===== src/rtl/mf_peak_trigger_if.sv =====
// mf_peak_trigger_if: sample, config and trigger-result signals of mf_peak_trigger.
interface mf_peak_trigger_if #(
  parameter int INBITS    = 16,
  parameter int TS_BITS   = 32,
  parameter int HOLD_BITS = 8
);
  logic signed [INBITS-1:0] in0_i;
  logic signed [INBITS-1:0] in1_i;
  logic [INBITS-1:0]        thresh_i;
  logic [HOLD_BITS-1:0]     holdoff_i;
  logic                     arm_i;
  logic                     armed_o;
  logic                     trig_o;
  logic [INBITS-1:0]        peak_o;
  logic [TS_BITS:0]         peak_idx_o;
  modport master (output in0_i, in1_i, thresh_i, holdoff_i, arm_i,
                  input  armed_o, trig_o, peak_o, peak_idx_o);
  modport slave  (input  in0_i, in1_i, thresh_i, holdoff_i, arm_i,
                  output armed_o, trig_o, peak_o, peak_idx_o);
endinterface


===== src/rtl/mf_peak_trigger.sv =====
// mf_peak_trigger: two-lane threshold/peak-track/holdoff trigger with sample timestamps.
// Define MF_TRIG_ABS_EN to trigger on |x| (saturating) instead of positive excursions only.
module mf_peak_trigger #(
  parameter int INBITS    = 16,
  parameter int TS_BITS   = 32,
  parameter int HOLD_BITS = 8,
  parameter int TRACK_MAX = 16
) (
  input  logic               clk_i,
  input  logic               rstn_i,
  mf_peak_trigger_if.slave   bus
);
  typedef enum logic [1:0] {DISARMED, ARMED, TRACK, HOLDOFF} state_t;

  function automatic logic [INBITS-1:0] mag(input logic signed [INBITS-1:0] x);
`ifdef MF_TRIG_ABS_EN
    mag = !x[INBITS-1] ? x :
          (x == {1'b1, {(INBITS-1){1'b0}}}) ? {1'b0, {(INBITS-1){1'b1}}} : INBITS'(-x);
`else
    mag = x[INBITS-1] ? '0 : x;
`endif
  endfunction

  state_t                   state_q, state_d;
  logic signed [INBITS-1:0] in0_q, in0_d, in1_q, in1_d;
  logic [TS_BITS-1:0]       cnt_q, cnt_d, ts0_q, ts0_d, ts1_q, ts1_d;
  logic [INBITS-1:0]        m0_q, m0_d, m1_q, m1_d;
  logic                     ex0_q, ex0_d, ex1_q, ex1_d;
  logic [INBITS-1:0]        pk_q, pk_d, peak_q, peak_d;
  logic [TS_BITS:0]         pki_q, pki_d, peak_idx_q, peak_idx_d;
  logic [7:0]               tcnt_q, tcnt_d;
  logic [HOLD_BITS-1:0]     hcnt_q, hcnt_d;
  logic                     trig_q, trig_d, armed_q, armed_d;
  logic [INBITS-1:0]        b_pk, c_pk, n_pk;
  logic [TS_BITS:0]         c_idx, n_idx;
  logic                     u0, u1, any;

  always_comb begin
    in0_d = bus.in0_i;
    in1_d = bus.in1_i;
    ts0_d = cnt_q;
    cnt_d = cnt_q + 1'b1;
    m0_d  = mag(in0_q);
    m1_d  = mag(in1_q);
    ex0_d = m0_d > bus.thresh_i;
    ex1_d = m1_d > bus.thresh_i;
    ts1_d = ts0_q;
    // A fresh event starts from 0 so the strict compare gives lane 0 on ties
    b_pk  = (state_q == TRACK) ? pk_q : '0;
    u0    = ex0_q && (m0_q > b_pk);
    c_pk  = u0 ? m0_q : b_pk;
    c_idx = u0 ? {ts1_q, 1'b0} : pki_q;
    u1    = ex1_q && (m1_q > c_pk);
    n_pk  = u1 ? m1_q : c_pk;
    n_idx = u1 ? {ts1_q, 1'b1} : c_idx;
    any   = ex0_q | ex1_q;
    state_d    = state_q;
    pk_d       = pk_q;
    pki_d      = pki_q;
    tcnt_d     = tcnt_q;
    hcnt_d     = hcnt_q;
    trig_d     = 1'b0;
    peak_d     = peak_q;
    peak_idx_d = peak_idx_q;
    case (state_q)
      DISARMED: state_d = bus.arm_i ? ARMED : DISARMED;
      ARMED: begin
        state_d = !bus.arm_i ? DISARMED : any ? TRACK : ARMED;
        pk_d    = n_pk;
        pki_d   = n_idx;
        tcnt_d  = 8'd1;
      end
      TRACK: begin
        pk_d   = n_pk;
        pki_d  = n_idx;
        tcnt_d = tcnt_q + 8'd1;
        if (!any || tcnt_d == 8'(TRACK_MAX)) begin
          trig_d     = 1'b1;
          peak_d     = n_pk;
          peak_idx_d = n_idx;
          hcnt_d     = bus.holdoff_i;
          state_d    = HOLDOFF;
        end
      end
      HOLDOFF: begin
        hcnt_d  = hcnt_q - 1'b1;
        state_d = (hcnt_q != '0) ? HOLDOFF : bus.arm_i ? ARMED : DISARMED;
      end
      default: state_d = DISARMED;
    endcase
    armed_d = (state_d == ARMED) || (state_d == TRACK);
  end

  always_ff @(posedge clk_i) begin
    if (!rstn_i) begin
      state_q    <= DISARMED;
      in0_q      <= '0;
      in1_q      <= '0;
      cnt_q      <= '0;
      ts0_q      <= '0;
      ts1_q      <= '0;
      m0_q       <= '0;
      m1_q       <= '0;
      ex0_q      <= 1'b0;
      ex1_q      <= 1'b0;
      pk_q       <= '0;
      pki_q      <= '0;
      tcnt_q     <= '0;
      hcnt_q     <= '0;
      trig_q     <= 1'b0;
      armed_q    <= 1'b0;
      peak_q     <= '0;
      peak_idx_q <= '0;
    end else begin
      state_q    <= state_d;
      in0_q      <= in0_d;
      in1_q      <= in1_d;
      cnt_q      <= cnt_d;
      ts0_q      <= ts0_d;
      ts1_q      <= ts1_d;
      m0_q       <= m0_d;
      m1_q       <= m1_d;
      ex0_q      <= ex0_d;
      ex1_q      <= ex1_d;
      pk_q       <= pk_d;
      pki_q      <= pki_d;
      tcnt_q     <= tcnt_d;
      hcnt_q     <= hcnt_d;
      trig_q     <= trig_d;
      armed_q    <= armed_d;
      peak_q     <= peak_d;
      peak_idx_q <= peak_idx_d;
    end
  end

  assign bus.trig_o     = trig_q;
  assign bus.armed_o    = armed_q;
  assign bus.peak_o     = peak_q;
  assign bus.peak_idx_o = peak_idx_q;
endmodule


===== src/flat_wrapper.sv =====
// flat-port wrapper written by rule: the top's interface ports become plain ports
module mf_peak_trigger_flat 
#(
  parameter int INBITS    = 16,
  parameter int TS_BITS   = 32,
  parameter int HOLD_BITS = 8,
  parameter int TRACK_MAX = 16
)
  (clk_i, rstn_i, bus_in0_i, bus_in1_i, bus_thresh_i, bus_holdoff_i, bus_arm_i, bus_armed_o, bus_trig_o, bus_peak_o, bus_peak_idx_o);
  mf_peak_trigger_if #(.INBITS(INBITS), .TS_BITS(TS_BITS), .HOLD_BITS(HOLD_BITS)) bus_i ();
  input  logic clk_i;
  input  logic rstn_i;
  input wire logic [$bits(bus_i.in0_i)-1:0] bus_in0_i;
  input wire logic [$bits(bus_i.in1_i)-1:0] bus_in1_i;
  input wire logic [$bits(bus_i.thresh_i)-1:0] bus_thresh_i;
  input wire logic [$bits(bus_i.holdoff_i)-1:0] bus_holdoff_i;
  input wire logic [$bits(bus_i.arm_i)-1:0] bus_arm_i;
  output wire logic [$bits(bus_i.armed_o)-1:0] bus_armed_o;
  output wire logic [$bits(bus_i.trig_o)-1:0] bus_trig_o;
  output wire logic [$bits(bus_i.peak_o)-1:0] bus_peak_o;
  output wire logic [$bits(bus_i.peak_idx_o)-1:0] bus_peak_idx_o;
  assign bus_i.in0_i = bus_in0_i;
  assign bus_i.in1_i = bus_in1_i;
  assign bus_i.thresh_i = bus_thresh_i;
  assign bus_i.holdoff_i = bus_holdoff_i;
  assign bus_i.arm_i = bus_arm_i;
  assign bus_armed_o = bus_i.armed_o;
  assign bus_trig_o = bus_i.trig_o;
  assign bus_peak_o = bus_i.peak_o;
  assign bus_peak_idx_o = bus_i.peak_idx_o;
  mf_peak_trigger #(.INBITS(INBITS), .TS_BITS(TS_BITS), .HOLD_BITS(HOLD_BITS), .TRACK_MAX(TRACK_MAX)) u_core (.clk_i(clk_i), .rstn_i(rstn_i), .bus(bus_i));
endmodule

===== config.mk =====
export PLATFORM = ihp-sg13g2
export DESIGN_NAME = mf_peak_trigger_flat
export DESIGN_NICKNAME = d
export VERILOG_FILES = /design/src/rtl/mf_peak_trigger_if.sv /design/src/rtl/mf_peak_trigger.sv /design/src/flat_wrapper.sv
export SDC_FILE = /design/constraint.sdc
export NUM_CORES = 1
export LEC_CHECK = 0
export BUFFER_PORTS_ARGS = -buffer_cell sg13g2_buf_2
export CAP_MARGIN = 15
export CORE_MARGIN = 30
export CORE_UTILIZATION = 60
export CTS_BUF_LIST = sg13g2_buf_8
export DETAILED_ROUTE_END_ITERATION = 7
export PLACE_DENSITY_LB_ADDON = 0.15
export SLEW_MARGIN = 40
export SYNTH_ARGS = -nofsm -noshare
export SYNTH_HDL_FRONTEND = slang
export SYNTH_SLANG_ARGS = --single-unit

===== constraint.sdc =====
create_clock -name clk_i -period 7 [get_ports clk_i]
set_input_delay 1.05 -clock clk_i [delete_from_list [all_inputs] [get_ports clk_i]]
set_output_delay 1.05 -clock clk_i [all_outputs]
set_load 0.02 [all_outputs]

==> results by group, run 1 <==
Outcome
  – Status: completed

Detailed routing
  – Routed wire length: 45600 µm
  – DR WL/cell: 22.8 µm
  – ANT nets after route: 0
  – Metal4 layer wire length in the routed design: 1330 µm
  – DRT iter0 DRCs: 575
  – DR pass1 iterations: 5
  – Via/cell ratio: 5.61
  – Metal3 Wirelength: 21900 µm
  – Metal2 WL: 22300 µm
  – Routed vias: 11200
  – # DRC: 0

Clock network
  – Max Root-Sink Buffers: 3
  – Hold Buf Count CTS: 0
  – Post-CTS Setup Bufs: 0
  – CTS tree: done
  – Post-cts sizing count: 0
  – Clk pin slew, worst setup/hold paths: 30 ps
  – H-tree Lvls: 3
  – Clk sinks: 278
  – Clock latency on the worst-skew pair: 290 ps
  – Clk root buf: buf_8
  – TritonCTS Buffers: 45

Critical path
  – Setup crit start kind: register
  – CP required: 7160 ps
  – Arrival @ worst endpoint: 4220 ps
  – Crit Path Max Fanout: 8
  – Setup CP Type: register to register
  – CP endpoint kind: register

Layout
  – Share of cells above drive strength 1: 0.0846
  – P&R area growth vs syn: 15.1%
  – Antenna Cells: 0
  – Most frequent cells in the layout: 278 x dfrbpq_1, 278 x tiehi, 144 x and2_1
  – Layout Nets: 2051
  – Fillers: 2059

Die
  – Area of the die: 0.0721 mm²
  – Number of placed I/O pins: 110
  – Die height: 269 µm
  – Die width: 269 µm
  – Core area: 0.0433 mm²
  – Number of tapcells: 0
  – Initial Utilization: 0.603
  – Row count: 55

STA
  – Setup Skew: 12.4 ps
  – Crit share post-route: 0.581
  – Setup ws final: 2940 ps
  – Worst Max-Slew Pin Slew: 295 ps
  – Final setup TNS: 0 ps
  – Max-fanout violation count: 0
  – Slew Viols, Final: 0
  – Final setup violation count: 0
  – Unrepaired setup endpoints after global routing: no
  – Final Hold Viols: 0
  – Rel. slew slack: 0.882
  – Fmax: 246 MHz
  – Final min period: 4060 ps
  – Smallest hold slack: 258 ps

Synth
  – Yosys cell types: 36
  – Top FF cell, synth: dfrbpq_1
  – Yosys reg bits: 278
  – Mapped cell area: 0.0261 mm²
  – Synth Warn #: 1
  – Syn Inst Count: 1565
  – Seq/Total Area, Yosys: 0.522
  – Synth Area per Inst: 16.7 µm²

Pwr
  – Leakage: 977 nW
  – Max VDD drop: 2060 µV
  – Pwr dens: 109 mW/mm²

GRT
  – GRT overflow: 0
  – Grt Metal2 use: 0.189
  – GRT Total Usage: 0.0820
  – GRT busiest layer: Metal2
  – Number of global-route vias before repair: 11500
  – Pin count of the biggest net entering global routing: 9
  – Metal3 Use GR: 0.142
  – Initial antenna violation count: 0
  – First-pass GRT wire length: 72500 µm
  – Metal4 usage: 0.00125

Job
  – Max-cap violations: 0

Placed design
  – Routability cong.: 0.522
  – PortBufs: 109
  – Post-place setup slack: 3000 ps
  – DP HPWL: 36100 µm

Min path
  – HP Class: register to register
==> power by group <==
part / switching (mW) / total, mW / internal (mW)
Combinational: 0.0903 / 0.147 / 0.0560
Clock: 0.397 / 0.926 / 0.529
Sequential: 0.0169 / 2.19 / 2.17
==> path summary, 6_finish.rpt <==
check	start	endpoint	slack, ps	depth (start not counted)
setup / recovery	u_core.state_q[0]	u_core.bus.peak_idx_o[15]	2940	21
hold / removal	u_core.ts0_q[1]	u_core.ts1_q[1]	260	1
setup reg to reg	u_core.state_q[0]	u_core.bus.peak_idx_o[15]	2940	21
hold reg to reg	u_core.ts0_q[1]	u_core.ts1_q[1]	260	1
==> registers in the layout (all words and copies together) (netlist names), 15 cells and up <==
signal / flops
u_core.pk_q: 16
u_core.m1_q: 15
u_core.ts1_q: 32
u_core.ts0_q: 32
u_core.in0_q: 16
u_core.in1_q: 16
u_core.m0_q: 15
u_core.cnt_q: 32
u_core.bus.peak_o: 16
u_core.pki_q: 33
u_core.bus.peak_idx_o: 33
==> stage by stage <==
step           std cells  utilization  power (mW)  instance area, µm²
2_1_floorplan       1842            -        2.31               28100
3_3_place_gp        1945        0.666        2.35               28800
3_5_place_dp        1945        0.666        2.35               28800
4_1_cts             1997        0.694        3.27               30100
5_1_grt             1997        0.694        3.35               30100
6_report            1997        0.694        3.26               30100
==> per-layer routing <==
metal,share of wire,vias up
Metal1,-,6028
Metal2,0.49,4891
Metal3,0.48,286
Metal4,0.029,4
Metal5,0.00061,-
==> layout make-up <==
class / instances / area (µm²) / area share
flip-flops and latches: 278 / 13600 / 0.453
tie cells: 278 / 2020 / 0.0671
clock buffers: 50 / 1180 / 0.0392
clock inverters: 2 / 23.6 / 0.000785
inverters: 116 / 631 / 0.0210
multi-input cells: 1048 / 10800 / 0.358
repair buffers: 225 / 1830 / 0.0609
==> kinds of logic after synthesis <==
group / count (synthesis) / synth area share
AOI/OAI and AO/OA: 301 / 0.118
xor gates and xnor gates: 36 / 0.0200
DFF: 278 / 0.522
other: 1 / 0.000278
and+or+nand+nor: 610 / 0.204
buffers and inverters: 238 / 0.0661
muxes: 101 / 0.0703
==> worst max-delay path, cell delays in order, from the launching register on <==
cell and delay, ps:
dfrbpq_1 230, nand2b_2 160, buf_1 170, buf_1 200, a21o_1 110, nand4_1 160, a221oi_1 130, nand3b_1 130
buf_1 150, buf_1 160, buf_1 170, nand3_1 220, a21o_1 150, a221oi_1 200, a221oi_1 120, nand3b_1 170
a22oi_1 230, buf_1 290, buf_1 230, buf_1 250, mux2_1 220, a21oi_1 80
==> Yosys cell counts (36+ instances only) <==
cell | count | area share
a21oi_1 | 77 | 0.027
dfrbpq_1 | 278 | 0.52
nand2b_1 | 49 | 0.017
inv_1 | 116 | 0.024
o21ai_1 | 130 | 0.045
nand2_1 | 88 | 0.024
mux2_1 | 100 | 0.070
nand3_1 | 66 | 0.023
nor2_1 | 142 | 0.039
a21o_1 | 36 | 0.018
buf_1 | 98 | 0.027
and2_1 | 144 | 0.050
No activity file was read; power rests on OpenSTA's default activity.
==> inputs of run 2 (changes only) <==
Settings changed: ABC_AREA set to 1, CORE_UTILIZATION 60 to 55.
Clock period 7 ns to 3.5 ns, I/O delays scaled along.
==> results by group, run 2 <==
Outcome
  – Status: completed

Layout
  – Commonest non-fill, non-tap cell in the layout: nand2_1
  – Final Cell Area: 0.0283 mm² (-5.9%)
  – Antenna Cells: 0 (unchanged)
  – Share of cells above drive strength 1: 0.0902 (+0.00553)
  – Layout Nets: 2118 (+3.3%)
  – Fillers: 2209 (+7.3%)
  – P&R area growth vs syn: 18.1%
  – Most frequent cells in the layout: 294 x nand2_1, 279 x inv_1, 278 x dfrbpq_1, 278 x tiehi, 157 x o21ai_1

STA
  – Setup Skew: 13.3 ps (+0.866 ps)
  – Unrepaired setup endpoints after global routing: no
  – Final min period: 3090 ps (-973 ps)
  – Max-fanout violation count: 0 (unchanged)
  – Final setup TNS: 0 ps (unchanged)
  – Final Hold Viols: 0 (unchanged)
  – Worst Max-Slew Pin Slew: 460 ps (+164 ps)
  – Smallest hold slack: 254 ps (-4.30 ps)
  – Rel. slew slack: 0.817 (-0.0655)
  – Fmax: 323 MHz (+31%)
  – Slew Viols, Final: 0 (unchanged)
  – Crit share post-route: 0.883 (+0.303)
  – Final setup violation count: 0 (unchanged)

Job
  – Max-cap violations: 0 (unchanged)

Die
  – Core area: 0.0433 mm² (unchanged)
  – Die width: 269 µm (about the same)
  – Area of the die: 0.0722 mm² (+0.10%)
  – Number of placed I/O pins: 110 (unchanged)
  – Initial Utilization: 0.553 (-0.0495)
  – Die height: 269 µm (about the same)
  – Row count: 55 (unchanged)
  – Number of tapcells: 0 (unchanged)

Pwr
  – Power Total: 6.59 mW (+100%)
  – Cell Int Power: 5.54 mW (+100%)
  – Switching part of the total power: 0.159 (+0.00444)
  – Clock power share: 0.275 (-0.009)
  – Max VDD drop: 3700 µV (+80%)
  – Pwr dens: 233 mW/mm² (+110%)
  – Leakage: 1070 nW (+9.1%)
  – Sequential share of power: 0.673 (+0.002)
  – NetSw: 1.05 mW (+110%)
  – Power share of the combinational group: 0.052 (+0.007)

Detailed routing
  – DRT iter0 DRCs: 441 (-23%)
  – DR pass1 iterations: 5 (unchanged)
  – Routed vias: 10800 (-4.1%)
  – ANT nets after route: 0 (unchanged)
  – # DRC: 0 (unchanged)
  – Via/cell ratio: 5.21 (-7.1%)
  – Routed wire length: 42500 µm (-6.8%)
  – DR WL/cell: 20.6 µm (-9.7%)

Synth
  – Top cell type's share of synthesized area: 0.568 (+0.0467)
  – Synth Area per Inst: 15.0 µm² (-9.9%)
  – Top post-synthesis cells by area: dfrbpq_1 57%, nand2_1 9.0%, inv_1 6.3%
  – Seq/Total Area, Yosys: 0.568 (+0.0467)
  – Yosys reg bits: 278 (unchanged)
  – Leading area contributor after synthesis: dfrbpq_1
  – Synth Warn #: 1 (unchanged)
  – Yosys cell types: 31 (-14%)
  – Mapped cell area: 0.0240 mm² (-8.2%)
  – Syn Inst Count: 1595 (+1.9%)
  – Most numerous cell in the Yosys netlist: nand2_1
  – Top cells by count, synth: 296 x nand2_1, 279 x inv_1, 278 x dfrbpq_1, 157 x o21ai_1, 150 x a21oi_1
  – Top FF cell, synth: dfrbpq_1

GRT
  – GRT Total Usage: 0.0768 (-0.00515)
  – GRT overflow: 0 (unchanged)
  – Initial antenna violation count: 0 (unchanged)
  – GRT busiest layer: Metal2
  – Metal4 usage: 0.000238 (-0.00101)
  – Metal3 Use GR: 0.140 (-0.00197)
  – Number of global-route vias before repair: 11000 (-4.5%)
  – Pin count of the biggest net entering global routing: 9 (unchanged)
  – First-pass GRT wire length: 67300 µm (-7.1%)
  – Grt Metal2 use: 0.170 (-0.0198)

Critical path
  – CP max-delay cell: dfrbpq_1
  – Setup crit start kind: register
  – Worst R2R Setup Slack: 410 ps (-2530 ps)
  – Crit path max-delay family: simple AND/OR/NAND/NOR gates
  – CP endpoint kind: register
  – Setup CP Type: register to register
  – CP bufs+invs: 7 (-1)
  – Slowest cell delay on critical path: 260 ps (-30 ps)
  – Most numerous cell on the critical path: nand2_1
  – Arrival @ worst endpoint: 3240 ps (-980 ps)
  – CP required: 3650 ps (-3510 ps)
  – Crit Path Max Fanout: 8 (unchanged)

Clock network
  – Max Root-Sink Buffers: 3 (unchanged)
  – Hold Buf Count CTS: 0 (unchanged)
  – H-tree Lvls: 3 (unchanged)
  – Clk sinks: 278 (unchanged)
  – Clock latency on the worst-skew pair: 290 ps (about the same)
  – Clk root buf: buf_8
  – TritonCTS Buffers: 44 (-2.2%)
  – CTS tree: done
  – Clk pin slew, worst setup/hold paths: 30 ps (about the same)

Placed design
  – Routability cong.: 0.523 (+0.15%)
  – DP HPWL: 33900 µm (-6.0%)
  – PortBufs: 109 (unchanged)
  – Post-DP Area: 0.0271 mm² (-6.0%)

Min path
  – HP Class: register to register
[run 2: cell types whose count changed after synthesis, moves of 13 or more]
cell | before | now
xor2_1 | 13 | 0
nand2b_1 | 49 | 5
nand2_1 | 88 | 296
o21ai_1 | 130 | 157
xnor2_1 | 23 | 4
mux2_1 | 100 | 0
buf_1 | 98 | 63
a22oi_1 | 30 | 15
a221oi_1 | 27 | 3
a21oi_1 | 77 | 150
inv_1 | 116 | 279
a21o_1 | 36 | 1
nor3_1 | 25 | 63
and2_1 | 144 | 9
[run 2: kinds of logic (layout without fill, tap and decap cells)]
kind of cell / Yosys count / after routing / share of synthesized area
buf+inv: 360 / 551 / 0.0927
flops: 278 / 278 / 0.568
other cells: 1 / 278 / 0.000303
xor+xnor: 4 / 4 / 0.00242
compound gates: 327 / 327 / 0.126
simple gates: 625 / 625 / 0.210
[run 2: path summary, 6_finish.rpt]
kind / depth (start not counted) / start / to
worst max-delay path: 29 / u_core.state_q[1] / u_core.pk_q[1]
worst max register to register: 29 / u_core.state_q[1] / u_core.pk_q[1]
worst min register to register: 2 / u_core.ts0_q[31] / u_core.ts1_q[31]
worst min-delay path: 2 / u_core.ts0_q[31] / u_core.ts1_q[31]
[run 2: worst register-to-register path, delay by kind of cell (launching register included)]
family,cells,stage delay (ps)
flip-flops,1,260
AND/OR/NAND/NOR,18,1340
buffers and inverters,7,930
AO/OA/AOI/OAI,4,410
[run 2: cell type report]
type,instances,area (µm²),share of cell area
flip-flops and latches,278,13600,0.481
multi-input cells,956,8130,0.287
tie cells,278,2020,0.0713
repair buffers,222,1840,0.0650
inverters,279,1520,0.0537
clock buffers,49,1160,0.0409
clock inverters,1,7.26,0.000257
[run 2: through the flow]
stage | setup WS, ps | cells | util
floorplan | 989 | 1872 | -
detailed placement | 268 | 2013 | 0.626
global placement | 368 | 2013 | 0.626
CTS | 234 | 2063 | 0.653
global route | 56.3 | 2063 | 0.653
finish | 409 | 2063 | 0.653
[run 2: per-layer routing]
layer	vias to the layer above	routed length [µm]
Metal1	5926	-
Metal2	4660	20600
Metal3	166	21200
Metal4	0	684
Metal5	-	0
[run 2: timing repair]
item | 4_1_cts | 5_1_grt
setup buffers | 0 | 0
hold endpoints to repair | 0 | 0
resized for setup | 0 | 4
setup endpoints to repair | 0 | 90
[run 2: power by group through the flow]
stage / combinational (mW) / sequential (mW) / clock [mW]
after detailed placement: 0.333 / 4.48 / 0
after CTS: 0.335 / 4.43 / 1.83
after global placement: 0.325 / 4.47 / 0
final: 0.343 / 4.43 / 1.81
after global routing: 0.391 / 4.44 / 1.95
after floorplan: 0.237 / 4.46 / 0
==> inputs of run 3 (changes only) <==
Settings changed: RECOVER_POWER set to 100, SETUP_SLACK_MARGIN set to 0.1.
==> results by group, run 3 (synthesized netlist as in run 2, its figures left out) <==
Outcome
  – Status: completed

Clock network
  – Max Root-Sink Buffers: 3 (unchanged)
  – H-tree Lvls: 3 (unchanged)
  – Clk sinks: 278 (unchanged)
  – TritonCTS Buffers: 44 (unchanged)
  – Clk root buf: buf_8
  – Clk pin slew, worst setup/hold paths: 30 ps (about the same)
  – CTS tree: done
  – Clock latency on the worst-skew pair: 290 ps (about the same)
  – Post-CTS Setup Bufs: 0 (unchanged)

Pwr
  – Sequential share of power: 0.673 (about the same)
  – Switching part of the total power: 0.159 (about the same)
  – NetSw: 1.05 mW (about the same)
  – Cell Int Power: 5.54 mW (about the same)
  – Pwr dens: 234 mW/mm² (+0.40%)
  – Power Total: 6.59 mW (about the same)
  – Leakage: 1070 nW (about the same)
  – Clock power share: 0.275 (about the same)
  – Power share of the combinational group: 0.052 (about the same)
  – Max VDD drop: 3700 µV (about the same)

Critical path
  – Arrival @ worst endpoint: 3270 ps (+30 ps)
  – R2R Path Start: u_core.state_q[0]
  – Crit Path Max Fanout: 8 (unchanged)
  – CP endpoint kind: register
  – Setup CP Type: register to register
  – R2R cell count: 27 (-6.9%)
  – Worst R2R Setup Slack: 380 ps (-20 ps)
  – CP required: 3650 ps (about the same)
  – R2R Path End: u_core.pk_q[1]
  – Setup crit start kind: register
  – CP Launch Point: u_core.state_q[0]

GRT
  – GRT overflow: 0 (unchanged)
  – Number of global-route vias before repair: 11000 (unchanged)
  – Initial antenna violation count: 0 (unchanged)
  – First-pass GRT wire length: 67300 µm (unchanged)
  – Pin count of the biggest net entering global routing: 9 (unchanged)
  – GRT Total Usage: 0.0768 (unchanged)

STA
  – Final min period: 3120 ps (+24.5 ps)
  – Crit share post-route: 0.890 (+0.00699)
  – Setup ws final: 384 ps (-24.5 ps)
  – Unrepaired setup endpoints after global routing: no
  – Slew Viols, Final: 0 (unchanged)
  – Final setup violation count: 0 (unchanged)
  – Rel. slew slack: 0.819 (+0.00247)
  – Max-fanout violation count: 0 (unchanged)
  – Final Hold Viols: 0 (unchanged)
  – Fmax: 321 MHz (-0.79%)
  – Final setup TNS: 0 ps (unchanged)
  – Worst Max-Slew Pin Slew: 453 ps (-6.20 ps)
  – Setup Skew: 11.4 ps (-1.90 ps)

Min path
  – Startpoint of the worst hold path: u_core.ts0_q[31]
  – WHS Endpoint: u_core.ts1_q[31]
  – Hold depth: 2 (unchanged)
  – HP Class: register to register

Detailed routing
  – Via/cell ratio: 5.21 (about the same)
  – DR pass1 iterations: 5 (unchanged)
  – DR WL/cell: 20.5 µm (-0.33%)
  – Routed wire length: 42300 µm (-0.33%)
  – DRT iter0 DRCs: 533 (+21%)
  – Routed vias: 10700 (-0.056%)
  – ANT nets after route: 0 (unchanged)
  – # DRC: 0 (unchanged)

Placed design
  – Post-place setup slack: 268 ps (unchanged)
  – PortBufs: 109 (unchanged)
  – DP HPWL: 33900 µm (unchanged)
  – Routability cong.: 0.523 (unchanged)

Layout
  – Layout Nets: 2118 (unchanged)
  – Antenna Cells: 0 (unchanged)
  – Most frequent cells in the layout: 297 x nand2_1, 279 x inv_1, 278 x dfrbpq_1, 278 x tiehi, 158 x buf_1
  – P&R area growth vs syn: 17.6%
  – Commonest non-fill, non-tap cell in the layout: nand2_1
  – Fillers: 2230 (+0.95%)
  – Share of cells above drive strength 1: 0.0630 (-0.0271)

Die
  – Core area: 0.0433 mm² (unchanged)
  – Die width: 269 µm (unchanged)
  – Number of placed I/O pins: 110 (unchanged)
  – Row count: 55 (unchanged)
  – Area of the die: 0.0722 mm² (unchanged)
  – Initial Utilization: 0.553 (unchanged)
  – Die height: 269 µm (unchanged)
  – Number of tapcells: 0 (unchanged)

Job
  – Max-cap violations: 0 (unchanged)
run 3: metal layers:
layer | wire [µm] | GRT usage | part of all wire
Metal3 | 21000 | 0.140 | 0.50
Metal4 | 774 | 0.000238 | 0.018
Metal2 | 20500 | 0.170 | 0.49
Metal5 | 15 | 0 | 0.00035
run 3: critical path, cell delays in order (launching register included):
cell      delay [ps]
dfrbpq_1         190
inv_1             90
nand2_1          110
buf_1            160
o21ai_1          120
nand2_1           90
nor3_1           100
nand2_1          120
nor3_2           140
nand2_1          100
nand2_2           70
nand2_2          100
buf_1            150
buf_1            110
nand2_1           40
o21ai_1           90
nand2_1           60
nand2_1           70
nor2_1            90
nand2_1           70
nor2_1           110
a21oi_1          130
nand2_2          100
buf_1            120
buf_1            160
nand2_1           70
o21ai_1           90
a21oi_1          110
run 3: cell type report:
cell class | instances | area [µm²] | share of cell area
Inverter | 279 | 1520 | 0.0539
Tie cell | 278 | 2020 | 0.0716
Clock inverter | 1 | 7.26 | 0.000258
Sequential cell | 278 | 13600 | 0.484
Clock buffer | 49 | 1160 | 0.0410
Multi-Input combinational cell | 956 | 8100 | 0.288
Timing Repair Buffer | 222 | 1750 | 0.0620
run 3: power by group through the flow:
stage / Clock, mW / Sequential, mW / Combinational, mW
detailed placement: 0 / 4.48 / 0.333
global placement: 0 / 4.47 / 0.325
CTS: 1.83 / 4.43 / 0.335
floorplan: 0 / 4.46 / 0.237
finish: 1.82 / 4.43 / 0.342
global route: 1.95 / 4.44 / 0.390
run 3: worst max path at each step:
stage,to,slack (ps),depth (start not counted)
CTS,u_core.bus.peak_idx_o[31],230,28
floorplan,u_core.bus.peak_idx_o[22],990,28
global placement,u_core.pki_q[5],370,28
detailed placement,u_core.bus.peak_idx_o[14],270,28
global route,u_core.bus.peak_idx_o[31],30,28
finish,u_core.pk_q[1],380,27
run 3: stage by stage:
stage | instance area, µm² | utilization | std cells | hold slack, ps
after detailed placement | 27100 | 0.626 | 2013 | 245
after global routing | 28200 | 0.650 | 2063 | 259
after CTS | 28300 | 0.653 | 2063 | 248
final | 28200 | 0.650 | 2063 | 254
after floorplan | 26000 | - | 1872 | 241
after global placement | 27100 | 0.626 | 2013 | 243
run 3: timing repair:
| item | CTS | global route |
|---|---|---|
| gates resized for setup | 0 | 5 |
| hold buffers | 0 | 0 |
| setup endpoints to repair | 0 | 94 |
